## src/rtl/mem_access_stage.sv

```systemverilog
// Memory-access stage: pass-through of ALU results, or a multi-cycle load/store
// over a req/ack port with timeout abort, feeding a registered write-back bundle.
module mem_access_stage #(
  parameter int DATA_W  = 16,
  parameter int RD_W    = 3,
  parameter int TIMEOUT = 15
) (
  input  logic              clk,
  input  logic              reset,
  input  logic              valid_in,
  input  logic [DATA_W-1:0] alu_result,
  input  logic [DATA_W-1:0] store_data,
  input  logic              mem_read,
  input  logic              mem_write,
  input  logic              reg_write_in,
  input  logic [RD_W-1:0]   rd_in,
  input  logic              flag_zero_in,
  input  logic              flag_negative_in,
  input  logic              flush,
  output logic              stall,
  output logic              mem_req,
  output logic              mem_we,
  output logic [DATA_W-1:0] mem_addr,
  output logic [DATA_W-1:0] mem_wdata,
  input  logic [DATA_W-1:0] mem_rdata,
  input  logic              mem_ack,
  output logic              wb_valid,
  output logic [DATA_W-1:0] wb_data,
  output logic [RD_W-1:0]   wb_rd,
  output logic              wb_reg_write,
  output logic              wb_flag_zero,
  output logic              wb_flag_negative,
  output logic              bus_error,
  output logic              busy_dbg
);
  // Handshake: the stage owns mem_req while BUSY and holds address/data/we stable
  // until the single-cycle mem_ack; upstream must hold its bundle while stall=1.
  localparam int CNT_W = (TIMEOUT < 2) ? 1 : $clog2(TIMEOUT + 1);
  localparam logic [CNT_W-1:0] CNT_LAST = CNT_W'(TIMEOUT - 1);

  typedef enum logic {IDLE = 1'b0, BUSY = 1'b1} state_t;

  state_t            state_q, state_d;
  logic              we_q, we_d;
  logic [DATA_W-1:0] addr_q, addr_d;
  logic [DATA_W-1:0] wdata_q, wdata_d;
  logic [RD_W-1:0]   rd_q, rd_d;
  logic              rw_q, rw_d;
  logic              fz_q, fz_d;
  logic              fn_q, fn_d;
  logic              flushed_q, flushed_d;
  logic [CNT_W-1:0]  cnt_q, cnt_d;
  logic              wb_valid_q, wb_valid_d;
  logic [DATA_W-1:0] wb_data_q, wb_data_d;
  logic [RD_W-1:0]   wb_rd_q, wb_rd_d;
  logic              wb_rw_q, wb_rw_d;
  logic              wb_fz_q, wb_fz_d;
  logic              wb_fn_q, wb_fn_d;
  logic              berr_q, berr_d;
  logic              drop_wb;

  always_comb begin
    state_d    = state_q;
    we_d       = we_q;
    addr_d     = addr_q;
    wdata_d    = wdata_q;
    rd_d       = rd_q;
    rw_d       = rw_q;
    fz_d       = fz_q;
    fn_d       = fn_q;
    flushed_d  = flushed_q;
    cnt_d      = cnt_q;
    wb_valid_d = 1'b0;
    wb_data_d  = wb_data_q;
    wb_rd_d    = wb_rd_q;
    wb_rw_d    = wb_rw_q;
    wb_fz_d    = wb_fz_q;
    wb_fn_d    = wb_fn_q;
    berr_d     = 1'b0;
    stall      = 1'b0;
    drop_wb    = flushed_q | flush;
    case (state_q)
      IDLE: begin
        if (valid_in && !flush) begin
          if (mem_read || mem_write) begin
            stall     = 1'b1;
            state_d   = BUSY;
            we_d      = mem_write;
            addr_d    = alu_result;
            wdata_d   = store_data;
            rd_d      = rd_in;
            rw_d      = reg_write_in;
            fz_d      = flag_zero_in;
            fn_d      = flag_negative_in;
            flushed_d = 1'b0;
            cnt_d     = '0;
          end else begin
            wb_valid_d = 1'b1;
            wb_data_d  = alu_result;
            wb_rd_d    = rd_in;
            wb_rw_d    = reg_write_in;
            wb_fz_d    = flag_zero_in;
            wb_fn_d    = flag_negative_in;
          end
        end
      end
      BUSY: begin
        stall = !mem_ack;
        if (flush) flushed_d = 1'b1;
        if (mem_ack) begin
          state_d = IDLE;
          if (!drop_wb) begin
            wb_valid_d = 1'b1;
            wb_data_d  = we_q ? '0 : mem_rdata;
            wb_rw_d    = we_q ? 1'b0 : rw_q;
            wb_rd_d    = rd_q;
            wb_fz_d    = fz_q;
            wb_fn_d    = fn_q;
          end
        end else begin
          cnt_d = cnt_q + 1'b1;
          // Abort on the edge where the counter would reach TIMEOUT.
          if (cnt_q == CNT_LAST) begin
            state_d = IDLE;
            berr_d  = 1'b1;
            if (!drop_wb) begin
              wb_valid_d = 1'b1;
              wb_data_d  = '0;
              wb_rw_d    = 1'b0;
              wb_rd_d    = rd_q;
              wb_fz_d    = fz_q;
              wb_fn_d    = fn_q;
            end
          end
        end
      end
      default: state_d = IDLE;
    endcase
  end

  always_ff @(posedge clk) begin
    if (reset) begin
      state_q    <= IDLE;
      we_q       <= 1'b0;
      addr_q     <= '0;
      wdata_q    <= '0;
      rd_q       <= '0;
      rw_q       <= 1'b0;
      fz_q       <= 1'b0;
      fn_q       <= 1'b0;
      flushed_q  <= 1'b0;
      cnt_q      <= '0;
      wb_valid_q <= 1'b0;
      wb_data_q  <= '0;
      wb_rd_q    <= '0;
      wb_rw_q    <= 1'b0;
      wb_fz_q    <= 1'b0;
      wb_fn_q    <= 1'b0;
      berr_q     <= 1'b0;
    end else begin
      state_q    <= state_d;
      we_q       <= we_d;
      addr_q     <= addr_d;
      wdata_q    <= wdata_d;
      rd_q       <= rd_d;
      rw_q       <= rw_d;
      fz_q       <= fz_d;
      fn_q       <= fn_d;
      flushed_q  <= flushed_d;
      cnt_q      <= cnt_d;
      wb_valid_q <= wb_valid_d;
      wb_data_q  <= wb_data_d;
      wb_rd_q    <= wb_rd_d;
      wb_rw_q    <= wb_rw_d;
      wb_fz_q    <= wb_fz_d;
      wb_fn_q    <= wb_fn_d;
      berr_q     <= berr_d;
    end
  end

  assign mem_req          = (state_q == BUSY);
  assign busy_dbg         = (state_q == BUSY);
  assign mem_we           = we_q;
  assign mem_addr         = addr_q;
  assign mem_wdata        = wdata_q;
  assign wb_valid         = wb_valid_q;
  assign wb_data          = wb_data_q;
  assign wb_rd            = wb_rd_q;
  assign wb_reg_write     = wb_rw_q;
  assign wb_flag_zero     = wb_fz_q;
  assign wb_flag_negative = wb_fn_q;
  assign bus_error        = berr_q;
endmodule

```

## config.mk

```make
export PLATFORM = ihp-sg13g2
export DESIGN_NAME = mem_access_stage
export DESIGN_NICKNAME = d
export VERILOG_FILES = /design/src/rtl/mem_access_stage.sv
export SDC_FILE = /design/constraint.sdc
export NUM_CORES = 1
export LEC_CHECK = 0
export BUFFER_PORTS_ARGS = -buffer_cell sg13g2_buf_2
export CAP_MARGIN = 25
export CELL_PAD_IN_SITES_DETAIL_PLACEMENT = 1
export CELL_PAD_IN_SITES_GLOBAL_PLACEMENT = 1
export CORE_MARGIN = 24
export CORE_UTILIZATION = 43
export DETAILED_ROUTE_END_ITERATION = 10
export HOLD_SLACK_MARGIN = 0.15
export PLACE_DENSITY_LB_ADDON = 0.15
export SLEW_MARGIN = 20
export SYNTH_ARGS = -nofsm -noshare
export SYNTH_HDL_FRONTEND = slang
export SYNTH_SLANG_ARGS = --single-unit
```

## constraint.sdc

```tcl
create_clock -name clk -period 1.7 [get_ports clk]
set_clock_uncertainty 0.2 [all_clocks]
set_input_delay 0.085 -clock clk [delete_from_list [all_inputs] [get_ports clk]]
set_output_delay 0.085 -clock clk [all_outputs]
set_load 0.01 [all_outputs]
```

==> results of run 1 <==
-- kinds of logic after synthesis --
group	count (synthesis)	share of synthesized area
buffers and inverters	32	0.0482
XOR/XNOR	1	0.00236
AO/OA/AOI/OAI	70	0.105
other	1	0.00118
multiplexers	22	0.0650
AND/OR/NAND/NOR	170	0.228
flip-flops	69	0.551
-- what timing repair did --
item                                   in CTS
hold buffers                              120
endpoints found under the hold margin      69
resized for setup                           0
-- through the flow --
| stage | area [sq um] | instances | hold slack [ps] |
|---|---|---|---|
| after floorplan | 6630 | 433 | -9.24 |
| after global placement | 7790 | 569 | 56.4 |
| after detailed placement | 7790 | 569 | 62.4 |
| after CTS | 10200 | 717 | 103 |
-- cell usage after synthesis --
| cell | n |
|---|---|
| nand4_1 | 1 |
| o21ai_1 | 3 |
| buf_4 | 2 |
| buf_2 | 2 |
| dfrbpq_1 | 69 |
| nor2_1 | 3 |
| buf_1 | 23 |
| buf_8 | 3 |
| a21oi_1 | 65 |
| nor4_1 | 1 |
| tiehi | 1 |
| and2_1 | 1 |
| and3_1 | 1 |
| inv_1 | 2 |
| or2_1 | 1 |
| mux2_1 | 22 |
| nor2b_2 | 1 |
| nand3b_1 | 2 |
| xor2_1 | 1 |
| nand2b_1 | 26 |
| nor2b_1 | 23 |
| a221oi_1 | 1 |
| nand2_1 | 85 |
| nand3_1 | 23 |
| a22oi_1 | 1 |
| nor3_1 | 2 |
==> impl_metrics.csv, run 1 <==
group,metric,value,unit
status,status,"aborted with a tool error",
status,haltStage,"global routing",
status,stop_error,"[ERROR DPL-0033] detailed placement checks failed during check placement.",
floorplan,io_pins,121,
floorplan,start_util,0.455,
clock_tree,cts_root_buffer,"buf_4",
global_routing,antenna_found_initial,0,
logic_synthesis,yosys_warnings,1,
logic_synthesis,netlist.top_cell.by_area,"dfrbpq_1",
floorplan,fp-row-count,30,
logic_synthesis,synth.avg_cell_area,16.8,sq um
logic_synthesis,synth_seq_cells,69,
logic_synthesis,ys_types,26,
global_routing,grt_max_degree,17,
timing,worst-ep-kind,"register input",
clock_tree,post-cts-setup-buffer-count,0,
timing,crit_endpoint,"wb_data[2]$_SDFFE_PP0P_/D",
placement,hpwl,12400,um
clock_tree,cts_sinks,69,
placement,io_buffer_count,120,
placement,pre_cts_slack,184,ps
placement,gp_congestion,0.525,
logic_synthesis,synth.area.top_cells,"dfrbpq_1, nand2_1, a21oi_1",
logic_synthesis,synth_area,6140,sq um
clock_tree,numCtsBuffers,17,
floorplan,die_y,167,um
logic_synthesis,yosysTopAreaCellShare,0.551,
floorplan,die-width,167,um
clock_tree,cts_buffer_depth,2,
clock_tree,h-tree-depth,4,
logic_synthesis,synth_cells,365,
logic_synthesis,synth-seq-area-share,0.551,
==> run 2, diff against run 1 <==
--- a/config.mk
+++ b/config.mk
@@ -7,12 +7,9 @@
 export LEC_CHECK = 0
 export BUFFER_PORTS_ARGS = -buffer_cell sg13g2_buf_2
 export CAP_MARGIN = 25
-export CELL_PAD_IN_SITES_DETAIL_PLACEMENT = 1
-export CELL_PAD_IN_SITES_GLOBAL_PLACEMENT = 1
 export CORE_MARGIN = 24
-export CORE_UTILIZATION = 43
+export CORE_UTILIZATION = 40
 export DETAILED_ROUTE_END_ITERATION = 10
-export HOLD_SLACK_MARGIN = 0.15
 export PLACE_DENSITY_LB_ADDON = 0.15
 export SLEW_MARGIN = 20
 export SYNTH_ARGS = -nofsm -noshare
==> impl_metrics.csv, run 2 <==
group,metric,value,unit
status,violations,"fanout limit",
logic_synthesis,yosys.area_share.simple,0.228,
detailed_routing,drt_iter0_drc,154,
hold_path,hold_depth,5,
finish,fin_nets,717,
floorplan,die-width,172,um
placement,io_buffer_count,120,
timing,rsz0062_at_grt,"no",
detailed_routing,route.detailed.wl_per_inst,22.8,um
timing,fmax,0.631,GHz
logic_synthesis,synth.area.top_cells,"dfrbpq_1, nand2_1, a21oi_1",
logic_synthesis,netlist.top_cell.by_area,"dfrbpq_1",
detailed_routing,detail_route.vias_per_cell,4.88,
detailed_routing,finalWirelength,15200,um
worst_setup_path,crit_arrival,1600,ps
worst_setup_path,worstReg2RegEnd,"mem_we$_SDFFE_PP0P_",
floorplan,fp.coreArea,15000,sq um
worst_setup_path,cp-start-kind,"flip-flop",
finish,multi_input_area,2460,sq um
timing,hold_violations,0,
logic_synthesis,synth_seq_cells,69,
clock_tree,cts_sinks,69,
floorplan,start_util,0.410,
clock_tree,insertion_delay,340,ps
floorplan,tap_cells,0,
detailed_routing,dr.pass1.iters,4,
power,vdd_drop_max,12.3,mV
worst_setup_path,worstPathRequired,1710,ps
timing,fin_crit,1590,ps
floorplan,dieArea,29500,sq um
logic_synthesis,muxShareOfSynthArea,0.0650,
finish,antenna_cells,0,
hold_path,hold_start,"mem_read",
power,p_leak,407,nW
global_routing,grt_pass1_vias,3455,
floorplan,fp-row-count,32,
clock_tree,cts_buffer_depth,2,
detailed_routing,detail-route-antenna-nets,0,
global_routing,grt_remaining_overflow,0,
detailed_routing,drc,0,
clock_tree,h-tree-depth,4,
worst_setup_path,timing.rr.start,"busy_dbg$_SDFF_PP0_",
finish,seq_area,3380,sq um
placement,hpwl,11600,um
logic_synthesis,synth_area,6140,sq um
logic_synthesis,synthXorXnorAreaFrac,0.00236,
finish,final_cell_mix,"buf_2, nand2_1, tiehi",
global_routing,grt.total_usage,0.0713,
logic_synthesis,yosysTopAreaCellShare,0.551,
logic_synthesis,ys_types,26,
logic_synthesis,synth-main-ff-cell,"dfrbpq_1",
timing,slew_headroom,0.902,
logic_synthesis,synth-seq-area-share,0.551,
status,status,"finished with violations",
logic_synthesis,synth_comb_area_leader,"simple AND/OR/NAND/NOR gates",
timing,maxSlewViolCount,0,
clock_tree,clk_pin_slew,30,ps
global_routing,grt_max_degree,17,
timing,setup_viol,0,
finish,flow.area_growth_from_synthesis,52.5,%
floorplan,die_y,172,um
logic_synthesis,synth_common_cells,"nand2_1, dfrbpq_1, a21oi_1",
clock_tree,cts_tree,"done",
floorplan,io_pins,121,
worst_setup_path,worst-path-max-fanout,8,
clock_tree,numCtsBuffers,17,
worst_setup_path,ff2ff_setup_slack,110,ps
logic_synthesis,synth_cells,365,
placement,gp_congestion,0.511,
logic_synthesis,synth_compound_area_frac,0.105,
placement,pre_cts_slack,201,ps
timing,drv_fanout,1,
finish,drive_gt1_frac,0.220,
logic_synthesis,synth.avg_cell_area,16.8,sq um
worst_setup_path,critPathCaptureType,"flip-flop",
timing,setup_slack,114,ps
hold_path,min_path_type,"in2reg",
finish,fillCellCount,821,
worst_setup_path,ff2ff_path_depth,5,
clock_tree,cts_root_buffer,"buf_4",
detailed_routing,vias,3244,
worst_setup_path,crit_type,"reg2reg",
timing,finalCritPeriodShare,0.933,
logic_synthesis,yosys_warnings,1,
global_routing,antenna_found_initial,0,
hold_path,min_to,"busy_dbg$_SDFF_PP0_",
timing,worst_slew_pin_slew,246,ps
power,power_density,416,nW/um^2
run,cap_violations,0,
logic_synthesis,yosysMostFrequentCell,"nand2_1",
global_routing,grt_first_pass_wirelength,23200,um
finish,layout_commonest_cell,"buf_2",
timing,setup_tns,0,ps
run 2: what timing repair did:
item / CTS / global route
gates resized for setup: 0 / 2
setup endpoints to repair: 0 / 5
endpoints found under the hold margin: 69 / 0
setup buffers: 0 / 2
hold buffers: 67 / 0
run 2: per-stage QoR:
stage | total power (W) | instances | util | instance area [sq um] | hold slack [ps]
after CTS | 0.00392 | 663 | 0.624 | 9350 | 57.7
final | 0.00389 | 665 | 0.625 | 9370 | 48.3
after floorplan | 0.00248 | 433 | - | 6630 | -9.24
after global routing | 0.00404 | 665 | 0.625 | 9370 | 55.1
after detailed placement | 0.00262 | 568 | 0.521 | 7800 | 60.2
after global placement | 0.00262 | 568 | 0.521 | 7800 | 56.7
run 2: how the worst max path moves through the flow:
stage / start / end / slack, ps / depth (start not counted)
global route: busy_dbg$_SDFF_PP0_ / mem_we$_SDFFE_PP0P_ / 20 / 5
detailed placement: busy_dbg$_SDFF_PP0_ / wb_data[12]$_SDFFE_PP0P_ / 200 / 5
global placement: busy_dbg$_SDFF_PP0_ / mem_addr[12]$_SDFFE_PP0P_ / 280 / 6
finish: busy_dbg$_SDFF_PP0_ / mem_we$_SDFFE_PP0P_ / 110 / 5
floorplan: busy_dbg$_SDFF_PP0_ / wb_data[10]$_SDFFE_PP0P_ / 460 / 6
CTS: busy_dbg$_SDFF_PP0_ / mem_wdata[11]$_SDFFE_PP0P_ / 30 / 6
run 2: cell families after synthesis:
family | Yosys count
compound gates | 70
xor+xnor | 1
buf+inv | 32
flops | 69
mux | 22
other cells | 1
simple gates | 170
run 2: area by class of cell:
cell class,instances,share of cell area
sequential,69,0.361
timing repair buffer,234,0.273
multi-input combinational,263,0.263
tie,69,0.0535
clock buffer,17,0.0418
clock inverter,11,0.00639
inverter,2,0.00116
run 2: critical path, stage by stage (launching register included):
cell	delay [ps]
dfrbpq_2	220
nor2_2	100
nand3_1	90
dlygate4sd3_1	390
a21oi_1	80
dlygate4sd3_1	380
run 2: where the power goes:
group | switching [W] | internal [W] | total, W
sequential | 0.0000195 | 0.00227 | 0.00229
combinational | 0.000178 | 0.000223 | 0.000401
clock | 0.000471 | 0.000728 | 0.00120
total | 0.000668 | 0.00322 | 0.00389
run 2: routing by layer:
layer,global-route usage,up-vias,routed length [um]
Metal3,0.105,22,6300
Metal5,0,-,0
Metal1,-,1789,-
Metal2,0.189,1433,8820
Metal4,0,0,75
Power figures use the tool's default switching activity.
==> run 3, diff against run 2 <==
--- a/config.mk
+++ b/config.mk
@@ -11,6 +11,7 @@
 export CORE_UTILIZATION = 40
 export DETAILED_ROUTE_END_ITERATION = 10
 export PLACE_DENSITY_LB_ADDON = 0.15
+export REMOVE_ABC_BUFFERS = 1
 export SLEW_MARGIN = 20
 export SYNTH_ARGS = -nofsm -noshare
 export SYNTH_HDL_FRONTEND = slang
==> impl_metrics.csv, run 3 (synthesized netlist as in run 2, its figures left out) <==
group,metric,value,unit
timing,drv_fanout,1,
worst_setup_path,crit_arrival,1630,ps
floorplan,die-width,172,um
detailed_routing,finalWirelength,15400,um
placement,io_buffer_count,120,
clock_tree,h-tree-depth,4,
floorplan,start_util,0.410,
timing,fin_crit,1620,ps
finish,antenna_cells,0,
global_routing,grt_pass1_vias,3486,
clock_tree,post-cts-setup-buffer-count,0,
finish,layout_commonest_cell,"buf_2",
timing,slew_headroom,0.906,
global_routing,grt.total_usage,0.0716,
timing,fmax,0.617,GHz
finish,flow.area_growth_from_synthesis,51.1,%
run,cap_violations,0,
worst_setup_path,critPathCaptureType,"flip-flop",
finish,final_util,0.619,
placement,hpwl,11700,um
worst_setup_path,cp-start-kind,"flip-flop",
floorplan,fp-row-count,32,
global_routing,grt_remaining_overflow,0,
worst_setup_path,ff2ff_path_depth,5,
power,vdd_drop_max,4.77,mV
clock_tree,clk_pin_slew,30,ps
detailed_routing,detail_route.vias_per_cell,4.85,
clock_tree,cts_root_buffer,"buf_4",
status,status,"finished with violations",
timing,setup_viol,0,
detailed_routing,vias,3198,
finish,drive_gt1_frac,0.223,
power,p_total,0.00388,W
detailed_routing,drc,0,
placement,pre_cts_slack,249,ps
clock_tree,cts_tree,"done",
clock_tree,insertion_delay,330,ps
hold_path,min_path_type,"reg2reg",
worst_setup_path,worst-path-max-fanout,7,
detailed_routing,route.detailed.wl_per_inst,23.3,um
hold_path,hold_depth,2,
timing,finalCritPeriodShare,0.953,
global_routing,grt_first_pass_wirelength,23400,um
floorplan,die_y,172,um
floorplan,tap_cells,0,
finish,final_cell_mix,"buf_2, nand2_1, dfrbpq_1, tiehi, a21oi_1",
finish,fin_nets,712,
timing,hold_violations,0,
worst_setup_path,worstPathRequired,1710,ps
floorplan,fp.coreArea,15000,sq um
detailed_routing,wl_metal4,225,um
placement,gp_congestion,0.518,
worst_setup_path,crit_type,"reg2reg",
clock_tree,cts_sinks,69,
timing,setup_slack,79.7,ps
detailed_routing,dr.pass1.iters,4,
power,power_density,419,nW/um^2
clock_tree,numCtsBuffers,17,
timing,hold_slack,95.9,ps
power,p_leak,417,nW
floorplan,io_pins,121,
detailed_routing,wl_metal2,8410,um
clock_tree,cts_buffer_depth,2,
floorplan,dieArea,29500,sq um
timing,maxSlewViolCount,0,
detailed_routing,wl_metal3,6770,um
timing,rsz0062_at_grt,"no",
timing,worst_slew_pin_slew,236,ps
global_routing,grt_max_degree,17,
detailed_routing,drt_iter0_drc,107,
status,violations,"fanout limit",
detailed_routing,detail-route-antenna-nets,0,
global_routing,antenna_found_initial,0,
-- run 3: final cells by class --
type                    count  area, sq um
fillers                   796         5700
flip-flops and latches     69         3380
repair buffers            229         2470
multi-input cells         263         2470
tie cells                  69          501
clock buffers              17          392
clock inverters            11         59.9
inverters                   2         10.9
-- run 3: layer usage --
metal	global-route usage	up-vias	part of all wire
Metal5	0	-	0
Metal4	0.00139	0	0.015
Metal3	0.114	29	0.44
Metal2	0.179	1391	0.55
Metal1	-	1778	-
-- run 3: final timing paths --
| path | to | startpoint | slack [ps] |
|---|---|---|---|
| setup reg to reg | mem_we$_SDFFE_PP0P_ | busy_dbg$_SDFF_PP0_ | 80 |
| setup / recovery | mem_we$_SDFFE_PP0P_ | busy_dbg$_SDFF_PP0_ | 80 |
| hold / removal | mem_wdata[3]$_SDFFE_PP0P_ | mem_wdata[3]$_SDFFE_PP0P_ | 100 |
| hold reg to reg | mem_wdata[3]$_SDFFE_PP0P_ | mem_wdata[3]$_SDFFE_PP0P_ | 100 |
-- run 3: where the power goes --
part	total (W)	switching (W)	internal [W]
clock	0.00119	0.000467	0.000727
combinational	0.000397	0.000179	0.000218
sequential	0.00229	0.0000195	0.00227
-- run 3: critical path, cell delays in order, from the launching register on --
cell,delay (ps)
dfrbpq_1,230
nor2_2,120
nand3_1,90
dlygate4sd3_1,380
a21oi_1,90
dlygate4sd3_1,400
-- run 3: what timing repair did --
action	in CTS	in global routing
gates resized for setup	0	3
hold buffers	61	0
endpoints found under the hold margin	69	0
endpoints found under the setup margin	0	2
-- run 3: stage by stage --
| stage | TNS, ps | cells | instance area, sq um |
|---|---|---|---|
| 5_1_grt | 0 | 660 | 9280 |
| 3_3_place_gp | 0 | 571 | 7820 |
| 3_5_place_dp | 0 | 571 | 7820 |
| 4_1_cts | 0 | 660 | 9260 |
| 6_report | 0 | 660 | 9280 |
| 2_1_floorplan | -27030 | 403 | 6350 |
==> run 4, diff against run 3 <==
--- a/config.mk
+++ b/config.mk
@@ -7,6 +7,9 @@
 export LEC_CHECK = 0
 export BUFFER_PORTS_ARGS = -buffer_cell sg13g2_buf_2
 export CAP_MARGIN = 25
+export CELL_PAD_IN_SITES_DETAIL_PLACEMENT = 0
+export CELL_PAD_IN_SITES_GLOBAL_PLACEMENT = 1
+export CORE_ASPECT_RATIO = 1.2
 export CORE_MARGIN = 24
 export CORE_UTILIZATION = 40
 export DETAILED_ROUTE_END_ITERATION = 10
==> impl_metrics.csv, run 4 (synthesized netlist as in run 2, its figures left out) <==
group,metric,value,unit
placement,io_buffer_count,120,
worst_setup_path,crit_path_frequent_cell,"dlygate4sd3_1",
global_routing,grt.total_usage,0.0711,
worst_setup_path,slowest_delay,390,ps
detailed_routing,finalWirelength,15300,um
run,cap_violations,0,
clock_tree,cts_root_buffer,"buf_4",
clock_tree,cts_tree,"done",
finish,fin_cells,665,
global_routing,antenna_found_initial,0,
worst_setup_path,worstPathRequired,1720,ps
detailed_routing,drc,0,
global_routing,grt_pass1_vias,3398,
detailed_routing,detail-route-antenna-nets,0,
finish,layout_commonest_cell,"buf_2",
worst_setup_path,crit_type,"reg2reg",
detailed_routing,drt_iter0_drc,157,
clock_tree,cts_buffer_depth,2,
floorplan,fp.coreArea,14900,sq um
placement,gp_congestion,0.553,
timing,hold_slack,69.9,ps
timing,fmax,0.631,GHz
detailed_routing,dr.pass1.iters,4,
timing,fin_crit,1590,ps
worst_setup_path,crit_family,"buffers and inverters",
finish,final_cell_mix,"buf_2, nand2_1, dfrbpq_1, tiehi, dlygate4sd3_1",
finish,drive_gt1_frac,0.226,
worst_setup_path,worst-path-max-fanout,6,
hold_path,min_path_type,"in2reg",
worst_setup_path,path_buf_inv,2,
power,vdd_drop_max,4.87,mV
timing,drv_fanout,1,
finish,flow.area_growth_from_synthesis,53.3,%
floorplan,start_util,0.411,
finish,design_area,9410,sq um
finish,antenna_cells,0,
global_routing,grt_first_pass_wirelength,23500,um
worst_setup_path,cp.depth,5,
worst_setup_path,cp-start-kind,"flip-flop",
worst_setup_path,critPathCaptureType,"flip-flop",
timing,hold_violations,0,
status,status,"finished with violations",
timing,rsz0062_at_grt,"no",
finish,fin_nets,717,
timing,setup_slack,114,ps
timing,slew_headroom,0.902,
detailed_routing,route.detailed.wl_per_inst,23.0,um
timing,worst_slew_pin_slew,246,ps
global_routing,grt_max_degree,17,
worst_setup_path,worstPathCellList,"nor2_2 > nand3_1 > dlygate4sd3_1 > a21oi_1 > dlygate4sd3_1",
timing,setup_tns,0,ps
timing,setup_viol,0,
timing,finalCritPeriodShare,0.933,
power,power_density,413,nW/um^2
floorplan,die-width,161,um
worst_setup_path,crit_slowest_cell,"dlygate4sd3_1",
floorplan,dieArea,29600,sq um
placement,pre_cts_slack,229,ps
status,violations,"fanout limit",
placement,postPlaceCellArea,7850,sq um
global_routing,grt_remaining_overflow,0,
floorplan,die_y,184,um
clock_tree,numCtsBuffers,17,
clock_tree,h-tree-depth,4,
detailed_routing,vias,3246,
timing,maxSlewViolCount,0,
placement,hpwl,11400,um
worst_setup_path,crit_arrival,1600,ps
clock_tree,insertion_delay,330,ps
hold_path,hold_depth,5,
power,p_leak,411,nW
floorplan,tap_cells,0,
placement,dpl.cell_count,569,
floorplan,io_pins,121,
floorplan,fp-row-count,35,
clock_tree,clk_pin_slew,30,ps
worst_setup_path,ff2ff_path_depth,5,
detailed_routing,detail_route.vias_per_cell,4.88,
clock_tree,cts_sinks,69,
run 4: cell count changes in the layout (fill, tap and decap cells not counted):
cell	before	now
buf_4	2	5
dlygate4sd3_1	61	67
buf_8	17	19
buf_2	125	124
nand2b_1	25	26
buf_1	41	36
nand2b_2	1	0
run 4: metal layers:
metal   track usage  wire (um)
Metal2        0.187       8670
Metal3        0.107       6550
Metal4            0         99
Metal5            0          0
run 4: final cells by class:
cell class | count | area, sq um
Clock inverter | 11 | 59.9
Clock buffer | 17 | 392
Multi-Input combinational cell | 263 | 2460
Inverter | 2 | 10.9
Timing Repair Buffer | 234 | 2610
Sequential cell | 69 | 3380
Tie cell | 69 | 501
Fill cell | 784 | 5510
run 4: worst register-to-register path, stage by stage (launching register included):
cell and delay [ps]:
dfrbpq_1 220, nor2_2 110, nand3_1 100, dlygate4sd3_1 390, a21oi_1 70, dlygate4sd3_1 380
run 4: final timing paths:
check	start	to	slack [ps]
setup / recovery	busy_dbg$_SDFF_PP0_	mem_we$_SDFFE_PP0P_	110
hold / removal	mem_read	wb_data[7]$_SDFFE_PP0P_	70
setup reg to reg	busy_dbg$_SDFF_PP0_	mem_we$_SDFFE_PP0P_	110
hold reg to reg	fz_q$_SDFFE_PP0P_	fz_q$_SDFFE_PP0P_	100
run 4: per-stage QoR:
step | total power [W] | util
floorplan | 0.00245 | -
global placement | 0.00262 | 0.526
detailed placement | 0.00263 | 0.526
CTS | 0.00392 | 0.630
global route | 0.00405 | 0.631
finish | 0.00389 | 0.631
run 4: what timing repair did:
item,CTS,global route
hold buffers,67,0
resized for setup,0,2
endpoints found under the setup margin,0,4
setup buffers,0,1
endpoints found under the hold margin,68,0
run 4: power breakdown:
group	internal, W	switching [W]
clock network	0.000728	0.000463
logic	0.000229	0.000180
registers	0.00227	0.0000193
